The PDK used here is IHP SG13G2 with a modified .lib file: the timing, capacitance and power values were changed, while the .lef, .gds and wire RC files are unchanged. All results below are for the modified .lib, and differ from what the original PDK gives.

File: src/rtl/lockin_acquisition_sequencer_if.sv
// Control, datapath-snapshot and result-readout signals of the lock-in acquisition sequencer.
// The master side drives commands, configuration, datapath snapshots and res_ready; the slave is the sequencer.
interface lockin_acquisition_sequencer_if #(
    parameter int ACC_W = 48
);
    logic             start;
    logic             abort;
    logic [31:0]      cfg_window_cycles;
    logic [15:0]      cfg_num_windows;
    logic             cfg_dark_enable;
    logic             busy;
    logic             light_enable;
    logic             count_clear;
    logic             count_enable;
    logic             count_latch;
    logic             dp_valid;
    logic [31:0]      dp_in_phase;
    logic [31:0]      dp_quadrature;
    logic             res_valid;
    logic             res_ready;
    logic [ACC_W-1:0] res_in_phase;
    logic [ACC_W-1:0] res_quadrature;
    logic [15:0]      res_windows;
    logic [1:0]       res_flags;

    modport master (
        output start, abort, cfg_window_cycles, cfg_num_windows, cfg_dark_enable,
        output dp_valid, dp_in_phase, dp_quadrature, res_ready,
        input  busy, light_enable, count_clear, count_enable, count_latch,
        input  res_valid, res_in_phase, res_quadrature, res_windows, res_flags
    );

    modport slave (
        input  start, abort, cfg_window_cycles, cfg_num_windows, cfg_dark_enable,
        input  dp_valid, dp_in_phase, dp_quadrature, res_ready,
        output busy, light_enable, count_clear, count_enable, count_latch,
        output res_valid, res_in_phase, res_quadrature, res_windows, res_flags
    );
endinterface

File: src/rtl/lockin_acquisition_sequencer.sv
// Sequences light/dark integration windows and accumulates saturating signed I/Q (light - dark).
// Per light window: SETTLE_CYCLES + 1 + W + 1 + dp latency + 1 clocks; the result is held while res_valid && !res_ready.
module lockin_acquisition_sequencer #(
    parameter int ACC_W         = 48,
    parameter int SETTLE_CYCLES = 1000,
    parameter int DP_TIMEOUT    = 255
) (
    input logic                           clock_50_mhz,
    input logic                           reset,
    lockin_acquisition_sequencer_if.slave sq
);
    typedef enum logic [2:0] {
        S_IDLE, S_SETTLE, S_CLEAR, S_COUNT, S_LATCH, S_WAIT_DP, S_UPDATE, S_PRESENT
    } state_t;

    localparam logic [31:0]      SETTLE_LIM = 32'(SETTLE_CYCLES);
    localparam logic [31:0]      DP_LIM     = 32'(DP_TIMEOUT);
    localparam logic [ACC_W-1:0] ACC_MAX    = {1'b0, {(ACC_W-1){1'b1}}};
    localparam logic [ACC_W-1:0] ACC_MIN    = {1'b1, {(ACC_W-1){1'b0}}};

    state_t           state_q;
    logic [31:0]      cnt_q, wait_q, cfg_w_q, smp_i_q, smp_q_q;
    logic [15:0]      cfg_n_q, win_q;
    logic             cfg_dark_q, dark_q;
    logic [ACC_W-1:0] acc_i_q, acc_q_q, acc_i_d, acc_q_d;
    logic             sat_i, sat_q;
    logic [1:0]       flags_q;
    logic             busy_q, light_q, clear_q, enable_q, latch_q, valid_q;

    // Sum is formed one bit wider so overflow shows as disagreement of the top two bits.
    function automatic logic [ACC_W:0] sat_acc(input logic [ACC_W-1:0] acc,
                                               input logic [31:0] smp, input logic sub);
        logic [ACC_W:0] a, s, r;
        a = {acc[ACC_W-1], acc};
        s = {{(ACC_W-31){smp[31]}}, smp};
        r = sub ? a - s : a + s;
        if (r[ACC_W] != r[ACC_W-1]) begin
            return {1'b1, r[ACC_W] ? ACC_MIN : ACC_MAX};
        end
        return {1'b0, r[ACC_W-1:0]};
    endfunction

    assign {sat_i, acc_i_d} = sat_acc(acc_i_q, smp_i_q, dark_q);
    assign {sat_q, acc_q_d} = sat_acc(acc_q_q, smp_q_q, dark_q);

    always_ff @(posedge clock_50_mhz) begin
        clear_q <= 1'b0;
        latch_q <= 1'b0;
        // Abort discards everything exactly like reset, except once the result is final.
        if (reset || (sq.abort && state_q != S_PRESENT)) begin
            state_q    <= S_IDLE;
            cnt_q      <= '0;
            wait_q     <= '0;
            cfg_w_q    <= '0;
            cfg_n_q    <= '0;
            cfg_dark_q <= 1'b0;
            dark_q     <= 1'b0;
            win_q      <= '0;
            smp_i_q    <= '0;
            smp_q_q    <= '0;
            acc_i_q    <= '0;
            acc_q_q    <= '0;
            flags_q    <= '0;
            busy_q     <= 1'b0;
            light_q    <= 1'b0;
            enable_q   <= 1'b0;
            valid_q    <= 1'b0;
        end else begin
            case (state_q)
                S_IDLE: if (sq.start) begin
                    cfg_w_q    <= (sq.cfg_window_cycles == 32'd0) ? 32'd1 : sq.cfg_window_cycles;
                    cfg_n_q    <= (sq.cfg_num_windows == 16'd0) ? 16'd1 : sq.cfg_num_windows;
                    cfg_dark_q <= sq.cfg_dark_enable;
                    acc_i_q    <= '0;
                    acc_q_q    <= '0;
                    flags_q    <= '0;
                    win_q      <= '0;
                    dark_q     <= 1'b0;
                    cnt_q      <= '0;
                    busy_q     <= 1'b1;
                    light_q    <= 1'b1;
                    state_q    <= S_SETTLE;
                end
                S_SETTLE: begin
                    if (cnt_q + 32'd1 >= SETTLE_LIM) begin
                        cnt_q   <= '0;
                        clear_q <= 1'b1;
                        state_q <= S_CLEAR;
                    end else begin
                        cnt_q <= cnt_q + 32'd1;
                    end
                end
                S_CLEAR: begin
                    enable_q <= 1'b1;
                    state_q  <= S_COUNT;
                end
                S_COUNT: begin
                    if (cnt_q == cfg_w_q - 32'd1) begin
                        enable_q <= 1'b0;
                        latch_q  <= 1'b1;
                        state_q  <= S_LATCH;
                    end else begin
                        cnt_q <= cnt_q + 32'd1;
                    end
                end
                S_LATCH: begin
                    wait_q  <= '0;
                    state_q <= S_WAIT_DP;
                end
                S_WAIT_DP: begin
                    if (sq.dp_valid) begin
                        smp_i_q <= sq.dp_in_phase;
                        smp_q_q <= sq.dp_quadrature;
                        state_q <= S_UPDATE;
                    end else if (wait_q + 32'd1 >= DP_LIM) begin
                        smp_i_q    <= '0;
                        smp_q_q    <= '0;
                        flags_q[1] <= 1'b1;
                        state_q    <= S_UPDATE;
                    end else begin
                        wait_q <= wait_q + 32'd1;
                    end
                end
                S_UPDATE: begin
                    acc_i_q    <= acc_i_d;
                    acc_q_q    <= acc_q_d;
                    flags_q[0] <= flags_q[0] | sat_i | sat_q;
                    cnt_q      <= '0;
                    if (!dark_q && cfg_dark_q) begin
                        dark_q  <= 1'b1;
                        light_q <= 1'b0;
                        state_q <= S_SETTLE;
                    end else begin
                        win_q <= win_q + 16'd1;
                        if (win_q + 16'd1 == cfg_n_q) begin
                            light_q <= 1'b0;
                            valid_q <= 1'b1;
                            state_q <= S_PRESENT;
                        end else begin
                            dark_q  <= 1'b0;
                            light_q <= 1'b1;
                            state_q <= S_SETTLE;
                        end
                    end
                end
                S_PRESENT: if (sq.res_ready) begin
                    valid_q <= 1'b0;
                    busy_q  <= 1'b0;
                    state_q <= S_IDLE;
                end
                default: state_q <= S_IDLE;
            endcase
        end
    end

    assign sq.busy           = busy_q;
    assign sq.light_enable   = light_q;
    assign sq.count_clear    = clear_q;
    assign sq.count_enable   = enable_q;
    assign sq.count_latch    = latch_q;
    assign sq.res_valid      = valid_q;
    assign sq.res_in_phase   = acc_i_q;
    assign sq.res_quadrature = acc_q_q;
    assign sq.res_windows    = win_q;
    assign sq.res_flags      = flags_q;
endmodule
File: src/flat_wrapper.sv
// flat-port wrapper written by rule: the top's interface ports become plain ports
module lockin_acquisition_sequencer_flat 
#(
    parameter int ACC_W         = 48,
    parameter int SETTLE_CYCLES = 1000,
    parameter int DP_TIMEOUT    = 255
)
  (clock_50_mhz, reset, sq_start, sq_abort, sq_cfg_window_cycles, sq_cfg_num_windows, sq_cfg_dark_enable, sq_dp_valid, sq_dp_in_phase, sq_dp_quadrature, sq_res_ready, sq_busy, sq_light_enable, sq_count_clear, sq_count_enable, sq_count_latch, sq_res_valid, sq_res_in_phase, sq_res_quadrature, sq_res_windows, sq_res_flags);
  lockin_acquisition_sequencer_if #(.ACC_W(ACC_W)) sq_i ();
  input logic clock_50_mhz;
  input logic reset;
  input wire logic [$bits(sq_i.start)-1:0] sq_start;
  input wire logic [$bits(sq_i.abort)-1:0] sq_abort;
  input wire logic [$bits(sq_i.cfg_window_cycles)-1:0] sq_cfg_window_cycles;
  input wire logic [$bits(sq_i.cfg_num_windows)-1:0] sq_cfg_num_windows;
  input wire logic [$bits(sq_i.cfg_dark_enable)-1:0] sq_cfg_dark_enable;
  input wire logic [$bits(sq_i.dp_valid)-1:0] sq_dp_valid;
  input wire logic [$bits(sq_i.dp_in_phase)-1:0] sq_dp_in_phase;
  input wire logic [$bits(sq_i.dp_quadrature)-1:0] sq_dp_quadrature;
  input wire logic [$bits(sq_i.res_ready)-1:0] sq_res_ready;
  output wire logic [$bits(sq_i.busy)-1:0] sq_busy;
  output wire logic [$bits(sq_i.light_enable)-1:0] sq_light_enable;
  output wire logic [$bits(sq_i.count_clear)-1:0] sq_count_clear;
  output wire logic [$bits(sq_i.count_enable)-1:0] sq_count_enable;
  output wire logic [$bits(sq_i.count_latch)-1:0] sq_count_latch;
  output wire logic [$bits(sq_i.res_valid)-1:0] sq_res_valid;
  output wire logic [$bits(sq_i.res_in_phase)-1:0] sq_res_in_phase;
  output wire logic [$bits(sq_i.res_quadrature)-1:0] sq_res_quadrature;
  output wire logic [$bits(sq_i.res_windows)-1:0] sq_res_windows;
  output wire logic [$bits(sq_i.res_flags)-1:0] sq_res_flags;
  assign sq_i.start = sq_start;
  assign sq_i.abort = sq_abort;
  assign sq_i.cfg_window_cycles = sq_cfg_window_cycles;
  assign sq_i.cfg_num_windows = sq_cfg_num_windows;
  assign sq_i.cfg_dark_enable = sq_cfg_dark_enable;
  assign sq_i.dp_valid = sq_dp_valid;
  assign sq_i.dp_in_phase = sq_dp_in_phase;
  assign sq_i.dp_quadrature = sq_dp_quadrature;
  assign sq_i.res_ready = sq_res_ready;
  assign sq_busy = sq_i.busy;
  assign sq_light_enable = sq_i.light_enable;
  assign sq_count_clear = sq_i.count_clear;
  assign sq_count_enable = sq_i.count_enable;
  assign sq_count_latch = sq_i.count_latch;
  assign sq_res_valid = sq_i.res_valid;
  assign sq_res_in_phase = sq_i.res_in_phase;
  assign sq_res_quadrature = sq_i.res_quadrature;
  assign sq_res_windows = sq_i.res_windows;
  assign sq_res_flags = sq_i.res_flags;
  lockin_acquisition_sequencer #(.ACC_W(ACC_W), .SETTLE_CYCLES(SETTLE_CYCLES), .DP_TIMEOUT(DP_TIMEOUT)) u_core (.clock_50_mhz(clock_50_mhz), .reset(reset), .sq(sq_i));
endmodule
File: config.mk
export PLATFORM = ihp-sg13g2
export DESIGN_NAME = lockin_acquisition_sequencer_flat
export DESIGN_NICKNAME = d
export VERILOG_FILES = /design/src/rtl/lockin_acquisition_sequencer_if.sv /design/src/rtl/lockin_acquisition_sequencer.sv /design/src/flat_wrapper.sv
export SDC_FILE = /design/constraint.sdc
export NUM_CORES = 1
export LEC_CHECK = 0
export BUFFER_PORTS_ARGS = -buffer_cell sg13g2_buf_2
export CORE_MARGIN = 25
export CORE_UTILIZATION = 62
export CTS_CLUSTER_DIAMETER = 150
export DETAILED_ROUTE_END_ITERATION = 16
export GPL_TIMING_DRIVEN = 0
export LIB_FILES = /design/modified/sg13g2_stdcell_typ_1p20V_25C.lib
export MAX_ROUTING_LAYER = Metal4
export PLACE_DENSITY = 0.8
export SLEW_MARGIN = 20
export SYNTH_ARGS = -nofsm -noshare
export SYNTH_HDL_FRONTEND = slang
export SYNTH_SLANG_ARGS = --single-unit
File: constraint.sdc
create_clock -name clock_50_mhz -period 5.23 [get_ports clock_50_mhz]
set_input_delay 0.523 -clock clock_50_mhz [delete_from_list [all_inputs] [get_ports clock_50_mhz]]
set_output_delay 0.523 -clock clock_50_mhz [all_outputs]
set_load 0.02 [all_outputs]
File: ihp-sg13g2_excerpts/config.mk
# From ihp-sg13g2/config.mk (excerpt)
# The design's config.mk overrides what is set with ?=.
export DONT_USE_CELLS += \
sg13g2_lgcp_1 \
sg13g2_sighold \
sg13g2_slgcp_1 \
sg13g2_dfrbp_2
export IO_PLACER_V ?= Metal2
export IO_PLACER_H ?= Metal3
export CORE_MARGIN ?= 17.5
export PLACE_DENSITY ?= 0.65
export MIN_ROUTING_LAYER    ?= Metal2
export MAX_ROUTING_LAYER    ?= Metal5
File: ihp-sg13g2_excerpts/tech.lef
# From ihp-sg13g2/lef/sg13g2_tech.lef (excerpt)
LAYER Metal1
  TYPE ROUTING ;
  DIRECTION HORIZONTAL ;
  PITCH 0.42 ;
  WIDTH 0.16 ;
END Metal1
LAYER Metal2
  TYPE ROUTING ;
  DIRECTION VERTICAL ;
  PITCH 0.48 ;
  WIDTH 0.20 ;
END Metal2
LAYER Metal3
  TYPE ROUTING ;
  DIRECTION HORIZONTAL ;
  PITCH 0.42 ;
  WIDTH 0.20 ;
END Metal3
LAYER Metal4
  TYPE ROUTING ;
  DIRECTION VERTICAL ;
  PITCH 0.48 ;
  WIDTH 0.20 ;
END Metal4
LAYER Metal5
  TYPE ROUTING ;
  DIRECTION HORIZONTAL ;
  PITCH 0.42 ;
  WIDTH 0.20 ;
END Metal5
# From ihp-sg13g2/lef/sg13g2_stdcell.lef (excerpt)
SITE CoreSite
  CLASS CORE ;
  SIZE 0.48 BY 3.78 ;
END CoreSite
File: ihp-sg13g2_excerpts/setRC.tcl
# From ihp-sg13g2/setRC.tcl (excerpt)
# Resistance in kohm and capacitance in pF, per um of wire. Final timing uses extracted values instead.
set_layer_rc -layer Metal2 -resistance 2.53519E-03 -capacitance 1.69121E-04
set_layer_rc -layer Metal3 -resistance 1.54329E-03 -capacitance 1.82832E-04
set_layer_rc -layer Metal4 -resistance 6.31424E-04 -capacitance 1.66454E-04
set_layer_rc -layer Metal5 -resistance 6.84051E-04 -capacitance 8.57431E-05
set_wire_rc -signal -resistance 2.07259E-03 -capacitance 1.73072E-04
set_wire_rc -clock -resistance 2.48603E-03 -capacitance 1.44812E-04
File: ihp-sg13g2_excerpts/modified/cells.lib
/* modified .lib: these are not the original PDK's values */
/* Excerpt of the modified library that the flow read. It holds, for a selection of cell families,
   the type with the most total area after synthesis (run 1). It also covers part of the worst setup
   path after layout (run 1). Some of that path's arcs have their delay table, with only the index
   points near the path's slews and loads. Of an arc's conditions, only those that set its delay on
   the path are kept. The other tables are samples, cut to their first index points. Everything else
   is left out. */
/* /design/modified/sg13g2_stdcell_typ_1p20V_25C.lib (modified) */
library (sg13g2_stdcell_typ_1p20V_25C) {
  delay_model : table_lookup;
  capacitive_load_unit (1,pf);
  leakage_power_unit : "1pW";
  time_unit : "1ns";
  voltage_unit : "1V";
  input_threshold_pct_fall : 50;
  input_threshold_pct_rise : 50;
  nom_voltage : 1.2;
  output_threshold_pct_fall : 50;
  output_threshold_pct_rise : 50;
  slew_lower_threshold_pct_fall : 20;
  slew_lower_threshold_pct_rise : 20;
  slew_upper_threshold_pct_fall : 80;
  slew_upper_threshold_pct_rise : 80;
  power_lut_template (POWER_7x7ds1) {
    variable_1 : input_transition_time;
    variable_2 : total_output_net_capacitance;
  }
  lu_table_template (TIMING_DELAY_7x7ds1) {
    variable_1 : input_net_transition;
    variable_2 : total_output_net_capacitance;
  }
  power_lut_template (passive_POWER_7x1ds1) {
    variable_1 : input_transition_time;
  }
  cell (sg13g2_a21oi_1) {
    area : 9.072;
    cell_leakage_power : 81.2787;
    pin (Y) {
      direction : "output";
      function : "!((A1*A2)+B1)";
      timing () {
        related_pin : "A2";
        timing_sense : negative_unate;
        timing_type : combinational;
        cell_rise (TIMING_DELAY_7x7ds1) {
          index_1 ("0.0186, 0.0966");
          index_2 ("0.001, 0.0234");
          values ( \
            "0.0642862, 0.218148", \
            "0.0972557, 0.256975" \
          );
        }
      }
    }
    pin (A1) {
      direction : "input";
      capacitance : 0.0029235;
      rise_capacitance : 0.00289634;
      fall_capacitance : 0.00295066;
    }
    pin (A2) {
      direction : "input";
      capacitance : 0.00295801;
      rise_capacitance : 0.00300295;
      fall_capacitance : 0.00291307;
    }
    pin (B1) {
      direction : "input";
      capacitance : 0.00279194;
      rise_capacitance : 0.00286034;
      fall_capacitance : 0.00272356;
    }
  }
  cell (sg13g2_and2_1) {
    area : 9.072;
    cell_leakage_power : 203.663;
    pin (X) {
      direction : "output";
      function : "(A*B)";
      timing () {
        related_pin : "A";
        timing_sense : positive_unate;
        timing_type : combinational;
        cell_rise (TIMING_DELAY_7x7ds1) {
          index_1 ("0.0186, 0.0966");
          index_2 ("0.001, 0.0234, 0.039");
          values ( \
            "0.112043, 0.228289, 0.302147", \
            "0.166443, 0.284334, 0.358064" \
          );
        }
      }
    }
    pin (A) {
      direction : "input";
      capacitance : 0.00188149;
      rise_capacitance : 0.00188283;
      fall_capacitance : 0.00188015;
    }
    pin (B) {
      direction : "input";
      capacitance : 0.00187673;
      rise_capacitance : 0.00191623;
      fall_capacitance : 0.00183723;
    }
  }
  cell (sg13g2_buf_1) {
    area : 7.2576;
    cell_leakage_power : 141.206;
    pin (X) {
      direction : "output";
      function : "A";
      internal_power () {
        related_pin : "A";
        rise_power (POWER_7x7ds1) {
          index_1 ("0.0186, 0.0966");
          index_2 ("0.001, 0.0234, 0.039");
          values ( \
            "0.0034858, 0.0037359, 0.00372947", \
            "0.00332026, 0.00352526, 0.00357211" \
          );
        }
      }
    }
    pin (A) {
      direction : "input";
      capacitance : 0.00215022;
      rise_capacitance : 0.00217809;
      fall_capacitance : 0.00212235;
    }
  }
  cell (sg13g2_buf_4) {
    area : 14.5152;
    pin (X) {
      direction : "output";
      function : "A";
      timing () {
        related_pin : "A";
        timing_sense : positive_unate;
        timing_type : combinational;
        cell_rise (TIMING_DELAY_7x7ds1) {
          index_1 ("0.0186, 0.0966");
          index_2 ("0.001, 0.0936");
          values ( \
            "0.0715713, 0.147937", \
            "0.113688, 0.191248" \
          );
        }
      }
    }
    pin (A) {
      direction : "input";
      capacitance : 0.00351704;
      rise_capacitance : 0.00366624;
      fall_capacitance : 0.00336785;
    }
  }
  cell (sg13g2_dfrbpq_1) {
    area : 48.9888;
    cell_leakage_power : 423.728;
    pin (Q) {
      direction : "output";
      function : "IQ";
      timing () {
        related_pin : "CLK";
        timing_sense : non_unate;
        timing_type : rising_edge;
        cell_rise (TIMING_DELAY_7x7ds1) {
          index_1 ("0.0186, 0.0966");
          index_2 ("0.001, 0.0234");
          values ( \
            "0.282925, 0.401016", \
            "0.350928, 0.470061" \
          );
        }
      }
    }
    pin (CLK) {
      direction : "input";
      capacitance : 0.00243732;
      rise_capacitance : 0.00261303;
      fall_capacitance : 0.00223232;
      internal_power () {
        rise_power (passive_POWER_7x1ds1) {
          index_1 ("0.0186, 0.0966, 0.174");
          values ( \
            "0.0104945, 0.0101275, 0.0101526" \
          );
        }
      }
    }
    pin (D) {
      direction : "input";
      capacitance : 0.00124927;
      rise_capacitance : 0.00124039;
      fall_capacitance : 0.00125815;
    }
    pin (RESET_B) {
      direction : "input";
      capacitance : 0.00447626;
      rise_capacitance : 0.004485;
      fall_capacitance : 0.00446897;
    }
    ff (IQ,IQN) {
      clear : "RESET_B'";
      clocked_on : "CLK";
      next_state : "D";
    }
  }
  cell (sg13g2_inv_1) {
    area : 5.4432;
    cell_leakage_power : 66.1534;
    pin (Y) {
      direction : "output";
      function : "!(A)";
      timing () {
        related_pin : "A";
        timing_sense : negative_unate;
        timing_type : combinational;
        cell_rise (TIMING_DELAY_7x7ds1) {
          index_1 ("0.0186, 0.0966, 0.174");
          index_2 ("0.001, 0.0234, 0.039");
          values ( \
            "0.0363995, 0.150268, 0.226802", \
            "0.0705051, 0.225461, 0.305045", \
            "0.087543, 0.285023, 0.373889" \
          );
        }
      }
    }
    pin (A) {
      direction : "input";
      capacitance : 0.00260938;
      rise_capacitance : 0.00265647;
      fall_capacitance : 0.0025623;
    }
  }
  cell (sg13g2_mux2_1) {
    area : 18.144;
    cell_leakage_power : 253.729;
    pin (X) {
      direction : "output";
      function : "(!S*A0)+(S*A1)";
      timing () {
        related_pin : "A0";
        timing_sense : positive_unate;
        timing_type : combinational;
        cell_rise (TIMING_DELAY_7x7ds1) {
          index_1 ("0.0186, 0.0966, 0.174");
          index_2 ("0.001, 0.0234");
          values ( \
            "0.110423, 0.209128", \
            "0.16006, 0.25923", \
            "0.193837, 0.294255" \
          );
        }
      }
    }
    pin (A0) {
      direction : "input";
      capacitance : 0.00275274;
      rise_capacitance : 0.00279478;
      fall_capacitance : 0.0027107;
    }
    pin (A1) {
      direction : "input";
      capacitance : 0.00285576;
      rise_capacitance : 0.00289763;
      fall_capacitance : 0.0028139;
    }
    pin (S) {
      direction : "input";
      capacitance : 0.00499981;
      rise_capacitance : 0.00504562;
      fall_capacitance : 0.00495399;
    }
  }
  cell (sg13g2_nand2_1) {
    area : 7.2576;
    cell_leakage_power : 88.5577;
    pin (Y) {
      direction : "output";
      function : "!(A*B)";
      timing () {
        related_pin : "B";
        timing_sense : negative_unate;
        timing_type : combinational;
        cell_fall (TIMING_DELAY_7x7ds1) {
          index_1 ("0.0966, 0.174");
          index_2 ("0.001, 0.0234, 0.039");
          values ( \
            "0.0740211, 0.204674, 0.284615", \
            "0.0917243, 0.243485, 0.327362" \
          );
        }
      }
    }
    pin (A) {
      direction : "input";
      capacitance : 0.00225103;
      rise_capacitance : 0.00228356;
      fall_capacitance : 0.00221849;
    }
    pin (B) {
      direction : "input";
      capacitance : 0.00232293;
      rise_capacitance : 0.0024149;
      fall_capacitance : 0.00223096;
    }
  }
  cell (sg13g2_nor2_1) {
    area : 7.2576;
    cell_leakage_power : 82.0943;
    pin (Y) {
      direction : "output";
      function : "!(A+B)";
      timing () {
        related_pin : "A";
        timing_sense : negative_unate;
        timing_type : combinational;
        cell_rise (TIMING_DELAY_7x7ds1) {
          index_1 ("0.0186, 0.0966");
          index_2 ("0.001, 0.0234, 0.039");
          values ( \
            "0.0545323, 0.224792, 0.341505", \
            "0.0852938, 0.265252, 0.382357" \
          );
        }
      }
    }
    pin (A) {
      direction : "input";
      capacitance : 0.00307109;
      rise_capacitance : 0.0030423;
      fall_capacitance : 0.00309987;
    }
    pin (B) {
      direction : "input";
      capacitance : 0.00294825;
      rise_capacitance : 0.0030227;
      fall_capacitance : 0.00287379;
    }
  }
  cell (sg13g2_o21ai_1) {
    area : 9.072;
    cell_leakage_power : 131.706;
    pin (Y) {
      direction : "output";
      function : "!((A1+A2)*B1)";
      timing () {
        related_pin : "A1";
        timing_sense : negative_unate;
        timing_type : combinational;
        cell_rise (TIMING_DELAY_7x7ds1) {
          index_1 ("0.0966, 0.174");
          index_2 ("0.001, 0.0234");
          values ( \
            "0.152557, 0.409651", \
            "0.182214, 0.454024" \
          );
        }
      }
      internal_power () {
        related_pin : "B1";
        rise_power (POWER_7x7ds1) {
          index_1 ("0.0186, 0.0966");
          index_2 ("0.001, 0.0234, 0.039");
          values ( \
            "0.00113925, 0.00148473, 0.0014796", \
            "0.00103608, 0.00132595, 0.00135217" \
          );
        }
      }
    }
    pin (A1) {
      direction : "input";
      capacitance : 0.00357384;
      rise_capacitance : 0.00367203;
      fall_capacitance : 0.00347566;
    }
    pin (A2) {
      direction : "input";
      capacitance : 0.00354104;
      rise_capacitance : 0.00373919;
      fall_capacitance : 0.00334288;
    }
    pin (B1) {
      direction : "input";
      capacitance : 0.00340221;
      rise_capacitance : 0.0034976;
      fall_capacitance : 0.00330682;
    }
  }
  cell (sg13g2_or2_1) {
    area : 9.072;
    cell_leakage_power : 104.554;
    pin (X) {
      direction : "output";
      function : "(A+B)";
      timing () {
        related_pin : "A";
        timing_sense : positive_unate;
        timing_type : combinational;
        cell_rise (TIMING_DELAY_7x7ds1) {
          index_1 ("0.0186, 0.0966, 0.174");
          index_2 ("0.001, 0.0234");
          values ( \
            "0.0670764, 0.145586", \
            "0.111301, 0.190433", \
            "0.139821, 0.219988" \
          );
        }
      }
    }
    pin (A) {
      direction : "input";
      capacitance : 0.00190094;
      rise_capacitance : 0.00189366;
      fall_capacitance : 0.00190821;
    }
    pin (B) {
      direction : "input";
      capacitance : 0.00176878;
      rise_capacitance : 0.0018087;
      fall_capacitance : 0.00172886;
    }
  }
  cell (sg13g2_tiehi) {
    area : 7.2576;
    cell_leakage_power : 60.9694;
    pin (L_HI) {
      direction : "output";
      function : "1";
    }
  }
  cell (sg13g2_xnor2_1) {
    area : 14.5152;
    cell_leakage_power : 177.238;
    pin (Y) {
      direction : "output";
      function : "!(A^B)";
      timing () {
        related_pin : "A";
        timing_sense : positive_unate;
        timing_type : combinational;
        when : "B";
        cell_fall (TIMING_DELAY_7x7ds1) {
          index_1 ("0.0186, 0.0966");
          index_2 ("0.001, 0.0234, 0.039");
          values ( \
            "0.130283, 0.307348, 0.424975", \
            "0.195323, 0.37276, 0.49066" \
          );
        }
      }
    }
    pin (A) {
      direction : "input";
      capacitance : 0.00528448;
      rise_capacitance : 0.00531568;
      fall_capacitance : 0.00525328;
    }
    pin (B) {
      direction : "input";
      capacitance : 0.00478301;
      rise_capacitance : 0.00480303;
      fall_capacitance : 0.00476299;
    }
  }
}
# results with the modified .lib
Cells and area after synthesis (run 1), for the excerpt's cell types

Cells by type:

| library cell                  | count | total area (µm²) |
|---|---|---|
| dfrbpq_1                      | 301   | 14,745.6 |
| buf_1                         | 435   | 3,157.1 |
| o21ai_1                       | 345   | 3,129.8 |
| nand2_1                       | 416   | 3,019.2 |
| a21oi_1                       | 325   | 2,948.4 |
| xnor2_1                       | 178   | 2,583.7 |
| nor2_1                        | 324   | 2,351.5 |
| and2_1                        | 103   | 934.4 |
| mux2_1                        | 34    | 616.9 |
| inv_1                         | 99    | 538.9 |
| buf_4                         | 30    | 435.5 |
| or2_1                         | 44    | 399.2 |
| tiehi                         | 1     | 7.3 |
| types not in the excerpt (23) | 1,074 | 11,809.6 |
| total                         | 3,709 | 46,676.9 |

Worst setup path after layout (run 1), arc by arc

Loads are pin plus wire capacitance. Wire resistance can move a delay away from a plain table lookup.

Path type: register -> register
Clock arrival at the launching flip-flop: 0.3369 ns

Arcs:

| library cell    | pins     | edge in and out | input wire delay (ns) | input transition (ns) | output load (pF) | arc delay (ns) | output arrival (ns) |
|---|---|---|---|---|---|---|---|
| dfrbpq_1        | CLK to Q | rise to rise    | 0.0000                | 0.0262                | 0.0059           | 0.3152         | 0.6521 |
| buf_4           | A to X   | rise to rise    | 0.0001                | 0.0627                | 0.0310           | 0.1200         | 0.7722 |
| buf_8           | A to X   | rise to rise    | 0.0003                | 0.0478                | 0.0549           | 0.0919         | 0.8644 |
| buf_8           | A to X   | rise to rise    | 0.0003                | 0.0405                | 0.0213           | 0.0752         | 0.9399 |
| buf_8           | A to X   | rise to rise    | 0.0001                | 0.0249                | 0.0620           | 0.0832         | 1.0231 |
| buf_8           | A to X   | rise to rise    | 0.0009                | 0.0431                | 0.0208           | 0.0762         | 1.1002 |
| buf_4           | A to X   | rise to rise    | 0.0001                | 0.0248                | 0.0577           | 0.1212         | 1.2216 |
| buf_4           | A to X   | rise to rise    | 0.0002                | 0.0727                | 0.0368           | 0.1305         | 1.3522 |
| buf_8           | A to X   | rise to rise    | 0.0004                | 0.0536                | 0.0527           | 0.0939         | 1.4465 |
| buf_2           | A to X   | rise to rise    | 0.0005                | 0.0397                | 0.0244           | 0.1030         | 1.5500 |
| buf_8           | A to X   | rise to rise    | 0.0004                | 0.0603                | 0.0724           | 0.1045         | 1.6549 |
| buf_2           | A to X   | rise to rise    | 0.0005                | 0.0494                | 0.0284           | 0.1139         | 1.7693 |
| [23 not listed] | --       | --              | --                    | --                    | --               | --             | -- |
| buf_1           | A to X   | rise to rise    | 0.0001                | 0.0436                | 0.0053           | 0.0738         | 3.8786 |
| buf_1           | A to X   | rise to rise    | 0.0001                | 0.0320                | 0.0031           | 0.0623         | 3.9409 |
| buf_1           | A to X   | rise to rise    | 0.0000                | 0.0235                | 0.0045           | 0.0626         | 4.0036 |
| buf_1           | A to X   | rise to rise    | 0.0000                | 0.0282                | 0.0088           | 0.0773         | 4.0810 |
| nand4_1         | D to Y   | rise to fall    | 0.0001                | 0.0449                | 0.0037           | 0.1406         | 4.2216 |
| buf_2           | A to X   | fall to fall    | 0.0000                | 0.1138                | 0.0121           | 0.1191         | 4.3408 |
| a21oi_1         | A2 to Y  | fall to rise    | 0.0002                | 0.0340                | 0.0086           | 0.1233         | 4.4642 |
| a21oi_2         | B1 to Y  | rise to fall    | 0.0001                | 0.1181                | 0.0066           | 0.0620         | 4.5263 |
| xnor2_1         | A to Y   | fall to fall    | 0.0001                | 0.0641                | 0.0084           | 0.2267         | 4.7531 |
| o21ai_1         | A1 to Y  | fall to rise    | 0.0001                | 0.1281                | 0.0031           | 0.1896         | 4.9428 |
| nand2_1         | B to Y   | rise to fall    | 0.0000                | 0.1274                | 0.0067           | 0.1165         | 5.0593 |
| a21oi_2         | A1 to Y  | fall to rise    | 0.0000                | 0.1135                | 0.0080           | 0.1082         | 5.1675 |

Arrival: 5.1676 ns
Data required time: 5.3198 ns
Path slack: 0.1522 ns

# results with the modified .lib
==> metrics.yaml, run 1 <==
status: "finished, final reports clean"
synth_area_um2: 46700
area_growth_pct: 18.9
synthTopCellsByCount: "435 x buf_1, 416 x nand2_1, 345 x o21ai_1, 325 x a21oi_1, 324 x nor2_1"
grt_pass1_vias: 27500
diodes: 0
rrSetupSlack_ps: 150
via_per_inst: 6.46
finalHoldViolations: 0
hold_end: "u_core.smp_q_q[28]"
syn_area_per_cell_um2: 12.6
num_vias: 29500
grt_pass1_wl_um: 197000
placedCellCount: 4458
holdPathStages: 3
tightest_slew_ps: 770
core_um2: 74500
clock_path_buffers: 3
power_density_nw_per_um2: 91.3
cts.clk_slew.worst_paths_ps: 30
worst_path_most_repeated_cell: "buf_1"
r2r_end: "u_core.sq.res_in_phase[25]"
critPathBufInv: 35
drive_gt1_frac: 0.106
synth.top_cell.area_share: 0.316
route.metal4.wl_um: 13900
arrival_ps: 5170
synth_top_cell_by_area: "dfrbpq_1"
drv_slew: 0
cts_root_buffer: "buf_8"
cts_tree: "done"
synthFlopType: "dfrbpq_1"
antenna_found_initial: 0
die-area_um2: 105000
cts_buffers: 47
yosysSeqAreaShare: 0.316
startpoint_type: "flip-flop"
period_needed_ps: 5080
wl_um: 133000
fin_util: 0.746
max_cap_violations: 0
ant_nets: 0
port_buffers: 236
route.detailed.drc: 0
cp_top_family: "buffers and inverters"
clock.fmax_mhz: 197
ir_drop_mv: 2.79
leakagePower_nw: 1540
hold_start: "sq_dp_quadrature[28]"
wl_per_cell_um: 29.0
reg2reg_depth: 46
finalSetupViolations: 0
gp_congestion: 0.691
placementRows: 72
min_period_over_period: 0.971
crit_path_max_incr_delay_ps: 320
htree_num_levels: 3
dr_wl_metal3_um: 57600
crit_type: "flip-flop to flip-flop"
crit_path_end_kind: "flip-flop"
finalNetCount: 4686
ioPinCount: 239
grt_max_degree: 9
hp-class: "input port to flip-flop"
rsz0062_at_grt: "true"
nWellTaps: 0
yosys-top-cells-area: "dfrbpq_1 32%, buf_1 6.8%, o21ai_1 6.7%"
hpwl_um: 106000
die_h_um: 324
grt_use_total: 0.218
slowest_stage: "dfrbpq_1"
wl_metal2_um: 61100
die_x_um: 324
cp-startpoint: "u_core.dark_q"
cts_sinks: 301
synth_cell_types: 36
drv_fanout: 0
top_layer: "Metal4"
fin_skew_ps: 19.4
netlist_instances: 3709
stdcell_count: 4568
relSlewSlack: 0.693
synth_warnings: 1
grt_overflow: 0
synth-seq-cells: 301
crit_required_ps: 5320
synth.most_common_cell: "buf_1"
cp_max_fo: 8
drt_iter0_markers: 2762
insertion_delay_ps: 340
r2r-start: "u_core.dark_q"
initial_utilization: 0.627
dr.pass1.iters: 5
==> power breakdown <==
group / switching (mW) / internal (mW)
clock: 0.672 / 0.760
sequential: 0.00535 / 2.98
combinational: 0.410 / 0.238
total: 1.09 / 3.98
==> kinds of logic (layout without fill, tap and decap cells) <==
group	after synthesis	after routing	share of synthesized area
DFF	301	301	0.316
xor gates and xnor gates	241	241	0.0749
muxes	34	34	0.0132
buffers and inverters	652	1211	0.106
other	1	301	0.000155
and+or+nand+nor	1578	1578	0.298
AOI/OAI and AO/OA	902	902	0.192
==> placed cells by master (no fill, tap or decap), types with 18 or more instances in the layout <==
| master | Yosys | final |
|---|---|---|
| dfrbpq_1 | 301 | 301 |
| buf_1 | 435 | 668 |
| nand3_1 | 182 | 182 |
| nand2b_1 | 55 | 55 |
| buf_8 | 2 | 29 |
| a21oi_1 | 325 | 322 |
| and4_1 | 18 | 18 |
| o21ai_1 | 345 | 345 |
| or2_1 | 44 | 44 |
| nor4_1 | 62 | 61 |
| buf_16 | 0 | 40 |
| nor2_1 | 324 | 319 |
| and2_1 | 103 | 103 |
| a22oi_1 | 105 | 105 |
| and3_1 | 27 | 27 |
| nor3_1 | 140 | 137 |
| nand2_1 | 416 | 416 |
| nor2b_1 | 48 | 48 |
| inv_1 | 99 | 99 |
| a21o_1 | 64 | 64 |
| nand3b_1 | 28 | 28 |
| a221oi_1 | 60 | 60 |
| or3_1 | 29 | 29 |
| or4_1 | 19 | 19 |
| buf_2 | 83 | 324 |
| buf_4 | 30 | 48 |
| mux2_1 | 34 | 34 |
| xnor2_1 | 178 | 178 |
| xor2_1 | 63 | 63 |
| tiehi | 1 | 301 |
| nand4_1 | 58 | 58 |
==> metal layers <==
| layer | track usage | vias to the layer above |
|---|---|---|
| Metal1 | - | 14200 |
| Metal2 | 0.385 | 13500 |
| Metal3 | 0.248 | 1839 |
| Metal4 | 0.0142 | 0 |
| Metal5 | - | - |
==> through the flow <==
stage	TNS (ps)	setup slack (ps)	hold WS [ps]	power [mW]	area [µm²]
3_3_place_gp	0	248	494	3.58	51000
2_1_floorplan	0	1180	478	3.43	48900
4_1_cts	0	16.3	372	5.04	55200
5_1_grt	-49.1	-48.8	358	5.21	55500
6_report	0	152	411	5.07	55500
3_5_place_dp	-155860	-1950	504	3.61	52500
==> area by class of cell <==
class | count | area [µm²]
multi-input combinational | 2755 | 27000
fill | 3730 | 18900
sequential | 301 | 14700
buffer | 550 | 4510
timing repair buffer | 509 | 4420
tie | 301 | 2180
clock buffer | 50 | 2050
inverter | 102 | 564
==> what timing repair did <==
action,CTS,global route
hold buffers,0,0
resized for setup,62,36
pin swaps,15,18
endpoints found under the setup margin,98,94
setup buffers,49,11
==> tightest hold or removal path: stages <==
cell and delay (ps):
buf_2 60, nand2_1 40, a21oi_1 60
==> flip-flops by register name, summed over array words and instances, names as in the netlist <==
register and count:
u_core.cfg_dark_q 1, u_core.cfg_n_q 16, u_core.cfg_w_q 32, u_core.cnt_q 32, u_core.dark_q 1, u_core.smp_i_q 32, u_core.smp_q_q 32, u_core.sq.busy 1
u_core.sq.count_clear 1, u_core.sq.count_enable 1, u_core.sq.count_latch 1, u_core.sq.light_enable 1, u_core.sq.res_flags 2, u_core.sq.res_in_phase 48, u_core.sq.res_quadrature 48, u_core.sq.res_valid 1
u_core.sq.res_windows 16, u_core.state_q 3, u_core.wait_q 32
==> worst max path at each step <==
stage,slack [ps],to,depth (start not counted)
after floorplan,1180,u_core.state_q[2],26
after global placement,250,u_core.sq.res_in_phase[34],23
after detailed placement,-1950,u_core.sq.res_quadrature[29],37
after CTS,20,u_core.sq.res_in_phase[38],34
after global routing,-50,u_core.sq.res_in_phase[25],46
final,150,u_core.sq.res_in_phase[25],46
(Power assumes the default switching activity.)
==> inputs of run 2 (changes only) <==
--- a/config.mk
+++ b/config.mk
@@ -5,9 +5,10 @@
 export SDC_FILE = /design/constraint.sdc
 export NUM_CORES = 1
 export LEC_CHECK = 0
+export ABC_AREA = 1
 export BUFFER_PORTS_ARGS = -buffer_cell sg13g2_buf_2
 export CORE_MARGIN = 25
-export CORE_UTILIZATION = 62
+export CORE_UTILIZATION = 61
 export CTS_CLUSTER_DIAMETER = 150
 export DETAILED_ROUTE_END_ITERATION = 16
 export GPL_TIMING_DRIVEN = 0
# results with the modified .lib
==> metrics.yaml, run 2 <==
synth-seq-cells: 301  # unchanged
grt_pass1_wl_um: 176000  # was 197,000 µm
synth.most_common_cell: "nand2_1"  # was buf_1
gp_congestion: 0.695  # was 0.691
seqPwrFrac: 0.526  # was 0.589
synth.top_cell.area_share: 0.368  # was 0.316
grt_use_total: 0.220  # was 0.218
arrival_ps: 6800  # was 5170 ps
timing.final.ws_setup_ps: -1490  # was 152 ps
route.detailed.drc: 0  # unchanged
synth_warnings: 1  # unchanged
placedCellCount: 3670  # was 4,458
crit_type: "flip-flop to flip-flop"  # unchanged
synthFlopType: "dfrbpq_1"  # unchanged
port_buffers: 238  # was 236
insertion_delay_ps: 340  # about the same
die-area_um2: 93800  # was 105,000 µm²
fin_skew_ps: 18.4  # was 19.4 ps
finalNetCount: 4611  # was 4,686
nWellTaps: 0  # unchanged
num_vias: 28800  # was 29,500
antenna_found_initial: 0  # unchanged
use_metal4: 0.0434  # was 0.0142
drive_gt1_frac: 0.249  # was 0.106
rsz0062_at_grt: "true"  # unchanged
p_total_mw: 5.71  # was 5.07 mW
ant_nets: 0  # unchanged
finalSetupViolations: 229  # was 0
cp_max_fo: 8  # unchanged
power_switching_mw: 1.45  # was 1.09 mW
placementRows: 67  # was 72
synth_area_um2: 40100  # was 46,700 µm²
ctsHoldBuffers: 0  # unchanged
synth_top_cell_by_area: "dfrbpq_1"  # unchanged
grtUsagemetal3: 0.218  # was 0.248
drt_iter0_markers: 3419  # was 2,762
layout_commonest_cell: "buf_1"  # unchanged
min_period_over_period: 1.28  # was 0.971
cts.clk_slew.worst_paths_ps: 30  # about the same
cts_sinks: 301  # unchanged
tightest_slew_ps: 437  # was 770 ps
power_density_nw_per_um2: 99.8  # was 91.3 nW/µm²
ir_drop_mv: 3.26  # was 2.79 mV
cts_root_buffer: "buf_8"  # unchanged
htree_num_levels: 3  # unchanged
period_needed_ps: 6720  # was 5080 ps
tns_ps: -168350  # was 0 ps
grt_overflow: 0  # unchanged
wl_um: 139000  # was 133,000 µm
hp-class: "input port to flip-flop"  # unchanged
crit_path_end_kind: "flip-flop"  # unchanged
diodes: 0  # unchanged
crit_required_ps: 5310  # was 5320 ps
drv_slew: 0  # unchanged
critPathBufInv: 14  # was 35
wl_per_cell_um: 30.9  # was 29.0 µm
p_int_mw: 4.25  # was 3.98 mW
netlist_instances: 3007  # was 3,709
cts_buffers: 47  # unchanged
yosys-top-cells-area: "dfrbpq_1 37%, nand2_1 10%, xnor2_1 6.5%"  # was dfrbpq_1 32%, buf_1 6.8%, o21ai_1 6.7%
dr.pass1.iters: 5  # unchanged
ioPinCount: 239  # unchanged
slowest_stage: "dfrbpq_2"  # was dfrbpq_1
top_usage_layer: "Metal2"  # unchanged
status: "finished with violations"  # was finished, final reports clean
violations: "negative setup slack"
stdcell_count: 4493  # was 4,568
leakagePower_nw: 1120  # was 1540 nW
hpwl_um: 73900  # was 106,000 µm
grt_max_degree: 11  # was 9
area_growth_pct: 42.7  # was 18.9%
synth_cell_types: 40  # was 36
worst_path_most_repeated_cell: "nand2_2"  # was buf_1
max_cap_violations: 0  # unchanged
startpoint_type: "flip-flop"  # unchanged
finalHoldViolations: 0  # unchanged
via_per_inst: 6.40  # was 6.46
clock_path_buffers: 3  # unchanged
grt_pass1_vias: 24900  # was 27,500
clockPowerShare: 0.260  # was 0.283
power_frac_comb: 0.214  # was 0.128
relSlewSlack: 0.826  # was 0.693
most-common-layout-cells: "861 x buf_1, 422 x nand2_1, 301 x tiehi"  # was 668 x buf_1, 416 x nand2_1, 345 x o21ai_1
syn_area_per_cell_um2: 13.3  # was 12.6 µm²
clock.fmax_mhz: 149  # was 197 MHz
synthTopCellsByCount: "552 x nand2_1, 301 x dfrbpq_1, 290 x inv_1, 290 x nor2_1, 276 x a21oi_1"  # was 435 x buf_1, 416 x nand2_1, 345 x o21ai_1, 325 x a21oi_1, 324 x nor2_1
cp_top_family: "simple AND/OR/NAND/NOR gates"  # was buffers and inverters
die_x_um: 306  # was 324 µm
core_um2: 64700  # was 74,500 µm²
initial_utilization: 0.619  # was 0.627
drv_fanout: 0  # unchanged
p_sw_frac: 0.255  # was 0.214
die_h_um: 306  # was 324 µm
yosysSeqAreaShare: 0.368  # was 0.316
grt_util_metal2: 0.399  # was 0.385
crit_path_max_incr_delay_ps: 360  # was 320 ps
cts_tree: "done"  # unchanged
nFillCells: 1877  # was 3,730
-- run 2: changes by cell type after synthesis, sizes merged, moves of 34 or more --
| cell | previous run | this run |
|---|---|---|
| nand3 | 182 | 124 |
| nand2b | 55 | 141 |
| o21ai | 345 | 80 |
| a221oi | 60 | 6 |
| mux2 | 34 | 0 |
| nand4 | 58 | 20 |
| nor3 | 149 | 47 |
| and2 | 103 | 3 |
| nor4 | 73 | 22 |
| inv | 102 | 340 |
| nand2 | 417 | 633 |
| buf | 550 | 180 |
-- run 2: cell families (layout without fill, tap and decap cells) --
kind of cell,after synthesis,after routing,synth area share
flops,301,301,0.368
buf+inv,521,1707,0.117
other cells,1,301,0.000181
simple gates,1426,1426,0.299
xor+xnor,223,223,0.0808
compound gates,535,535,0.136
-- run 2: worst register-to-register path: cells and delay by family, from the launching register on --
kind | cells | stage delay (ps)
AO/OA/AOI/OAI | 2 | 190
XOR/XNOR | 1 | 350
buffers and inverters | 14 | 1380
flip-flops | 1 | 360
AND/OR/NAND/NOR | 36 | 4200
-- run 2: metrics by stage --
stage / hold slack (ps) / worst slack [ps] / utilization / area (µm²)
floorplan: 451 / 280 / - / 42200
global placement: 475 / -270 / 0.686 / 44400
detailed placement: 502 / -1440 / 0.700 / 45300
CTS: 399 / -227 / 0.832 / 53800
global route: 399 / -1800 / 0.884 / 57200
finish: 429 / -1490 / 0.884 / 57200
-- run 2: final timing paths --
kind,start,end,slack [ps],cells after the start
worst min register to register,u_core.smp_q_q[18],u_core.smp_q_q[18],530,2
worst max-delay path,u_core.smp_i_q[0],u_core.sq.res_in_phase[10],-1490,53
worst min-delay path,sq_cfg_dark_enable,u_core.cfg_dark_q,430,3
worst max register to register,u_core.smp_i_q[0],u_core.sq.res_in_phase[10],-1490,53
-- run 2: what timing repair did --
action / in CTS / in global routing
setup buffers: 663 / 284
gates resized for setup: 285 / 345
endpoints found under the setup margin: 230 / 235
pin swaps: 141 / 209
-- run 2: area by class of cell --
cell class | instances | area (µm²) | area share
Tie cell | 301 | 2180 | 0.0382
Inverter | 340 | 2090 | 0.0366
Multi-Input combinational cell | 2184 | 22200 | 0.388
Sequential cell | 301 | 14800 | 0.258
Buffer | 175 | 2870 | 0.0502
Clock buffer | 50 | 2050 | 0.0359
Timing Repair Buffer | 1142 | 11100 | 0.193
-- run 2: metal layers --
metal / wire length [µm] / share of wire
Metal5: 0 / 0
Metal4: 25400 / 0.18
Metal3: 51600 / 0.37
Metal2: 61700 / 0.44
-- run 2: power by group through the flow --
stage                     Combinational (mW)  Clock (mW)  Sequential [mW]
after floorplan                        0.575           0             3.02
after global placement                 0.708           0             3.03
after detailed placement               0.746           0             3.03
after CTS                              0.937        1.44             3.00
after global routing                    1.30        1.55             3.00
final                                   1.22        1.48             3.00
==> inputs of run 3 (changes only) <==
--- a/config.mk
+++ b/config.mk
@@ -13,7 +13,6 @@
 export DETAILED_ROUTE_END_ITERATION = 16
 export GPL_TIMING_DRIVEN = 0
 export LIB_FILES = /design/modified/sg13g2_stdcell_typ_1p20V_25C.lib
-export MAX_ROUTING_LAYER = Metal4
 export PLACE_DENSITY = 0.8
 export SLEW_MARGIN = 20
 export SYNTH_ARGS = -nofsm -noshare
# results with the modified .lib
==> metrics.yaml, run 3 (synthesis gave the netlist of run 2 again) <==
worst_path_most_repeated_cell: "nand2_2"  # unchanged
timing.final.ws_setup_ps: -1560  # was -1490 ps
drt_iter0_markers: 3606  # was 3,419
drv_slew: 0  # unchanged
grt_max_degree: 11  # unchanged
htree_num_levels: 3  # unchanged
dr.pass1.iters: 5  # unchanged
grt_overflow: 0  # unchanged
drive_gt1_frac: 0.256  # was 0.249
leakagePower_nw: 1120  # about the same
clock_path_buffers: 3  # unchanged
cts_root_buffer: "buf_8"  # unchanged
holdWs_ps: 435  # was 429 ps
crit_required_ps: 5290  # was 5310 ps
crit_path_end_kind: "flip-flop"  # unchanged
finalHoldViolations: 0  # unchanged
critPathBufInv: 10  # was 14
finalNetCount: 4599  # was 4,611
dr_wl_metal3_um: 50700  # was 51,600 µm
slowest_stage: "xnor2_1"  # was dfrbpq_2
startpoint_type: "flip-flop"  # unchanged
fin_util: 0.887  # was 0.884
core_um2: 64700  # unchanged
crit_type: "flip-flop to flip-flop"  # unchanged
nWellTaps: 0  # unchanged
power_density_nw_per_um2: 99.5  # was 99.8 nW/µm²
ioPinCount: 239  # unchanged
arrival_ps: 6850  # was 6800 ps
status: "finished with violations"  # unchanged
min_period_over_period: 1.30  # was 1.28
cts_tree: "done"  # unchanged
finalSetupViolations: 230  # was 229
relSlewSlack: 0.796  # was 0.826
tightest_slew_ps: 512  # was 437 ps
drv_fanout: 0  # unchanged
placementRows: 67  # unchanged
diodes: 0  # unchanged
tns_ps: -173710  # was -168,350 ps
most-common-layout-cells: "848 x buf_1, 407 x nand2_1, 301 x tiehi"  # was 861 x buf_1, 422 x nand2_1, 301 x tiehi
wl_um: 139000  # about the same
insertion_delay_ps: 330  # was 340 ps
rsz0062_at_grt: "true"  # unchanged
hp-class: "input port to flip-flop"  # unchanged
die_x_um: 306  # unchanged
initial_utilization: 0.619  # unchanged
period_needed_ps: 6790  # was 6720 ps
grt_pass1_vias: 24700  # was 24,900
violations: "negative setup slack"  # unchanged
hpwl_um: 73900  # unchanged
grt_pass1_wl_um: 175000  # was 176,000 µm
num_vias: 28700  # was 28,800
ant_nets: 0  # unchanged
clock.fmax_mhz: 147  # was 149 MHz
cts_sinks: 301  # unchanged
cp_max_fo: 8  # unchanged
crit_path_max_incr_delay_ps: 520  # was 360 ps
antenna_found_initial: 0  # unchanged
via_per_inst: 6.40  # about the same
die-area_um2: 93800  # unchanged
layout_commonest_cell: "buf_1"  # unchanged
gp_congestion: 0.557  # was 0.695
cts.clk_slew.worst_paths_ps: 30  # about the same
route.detailed.drc: 0  # unchanged
cp_top_family: "simple AND/OR/NAND/NOR gates"  # unchanged
fin_skew_ps: 18.4  # about the same
port_buffers: 238  # unchanged
nFillCells: 1830  # was 1,877
die_h_um: 306  # unchanged
ir_drop_mv: 2.75  # was 3.26 mV
wl_metal2_um: 61100  # was 61,700 µm
cts_buffers: 47  # unchanged
route.metal4.wl_um: 26300  # was 25,400 µm
area_growth_pct: 43.2  # was 42.7%
max_cap_violations: 0  # unchanged
place_ws_ps: -1440  # unchanged
wl_per_cell_um: 31.1  # was 30.9 µm
grt_use_total: 0.159  # was 0.220
run 3: cell types whose count changed in the layout (fill, tap and decap cells not counted), sizes merged:
cell / delta
buf: -12
run 3: per-layer routing:
layer   track usage  share of wire
Metal2        0.401           0.44
Metal3        0.218           0.36
Metal4       0.0421           0.19
Metal5            0         0.0082
run 3: final cells by class:
type / instances / area (µm²) / share of cell area
Multi-Input combinational cell: 2184 / 22300 / 0.388
Sequential cell: 301 / 14800 / 0.257
Timing Repair Buffer: 1130 / 11100 / 0.194
Buffer: 175 / 2900 / 0.0506
Tie cell: 301 / 2180 / 0.0381
Inverter: 340 / 2090 / 0.0364
Clock buffer: 50 / 2050 / 0.0357
run 3: report_power, final:
group	switching, mW	internal, mW	total (mW)
Clock	0.716	0.761	1.48
Combinational	0.722	0.505	1.23
Sequential	0.0124	2.99	3.00
run 3: worst min-delay path, stage by stage:
cell     delay [ps]
buf_2            60
inv_1            50
a21oi_1          60
run 3: stage by stage:
| step | instance area, µm² | cells | total power, mW |
|---|---|---|---|
| finish | 57400 | 4481 | 5.71 |
| global route | 57400 | 4481 | 5.84 |
| CTS | 53800 | 4354 | 5.38 |
| detailed placement | 45300 | 3670 | 3.77 |
| global placement | 44400 | 3545 | 3.73 |
| floorplan | 42200 | 3307 | 3.60 |
run 3: what timing repair did:
item / 4_1_cts / 5_1_grt
setup buffers: 663 / 270
endpoints found under the setup margin: 230 / 235
gates resized for setup: 285 / 392
pin swaps: 141 / 226
hold buffers: 0 / 0
run 3: path summary, 6_finish.rpt:
path	start	end	slack, ps	cells past startpoint
setup / recovery	u_core.smp_i_q[3]	u_core.sq.res_in_phase[18]	-1560	47
hold / removal	sq_cfg_dark_enable	u_core.cfg_dark_q	430	3
setup reg to reg	u_core.smp_i_q[3]	u_core.sq.res_in_phase[18]	-1560	47
hold reg to reg	u_core.smp_q_q[18]	u_core.smp_q_q[18]	530	2
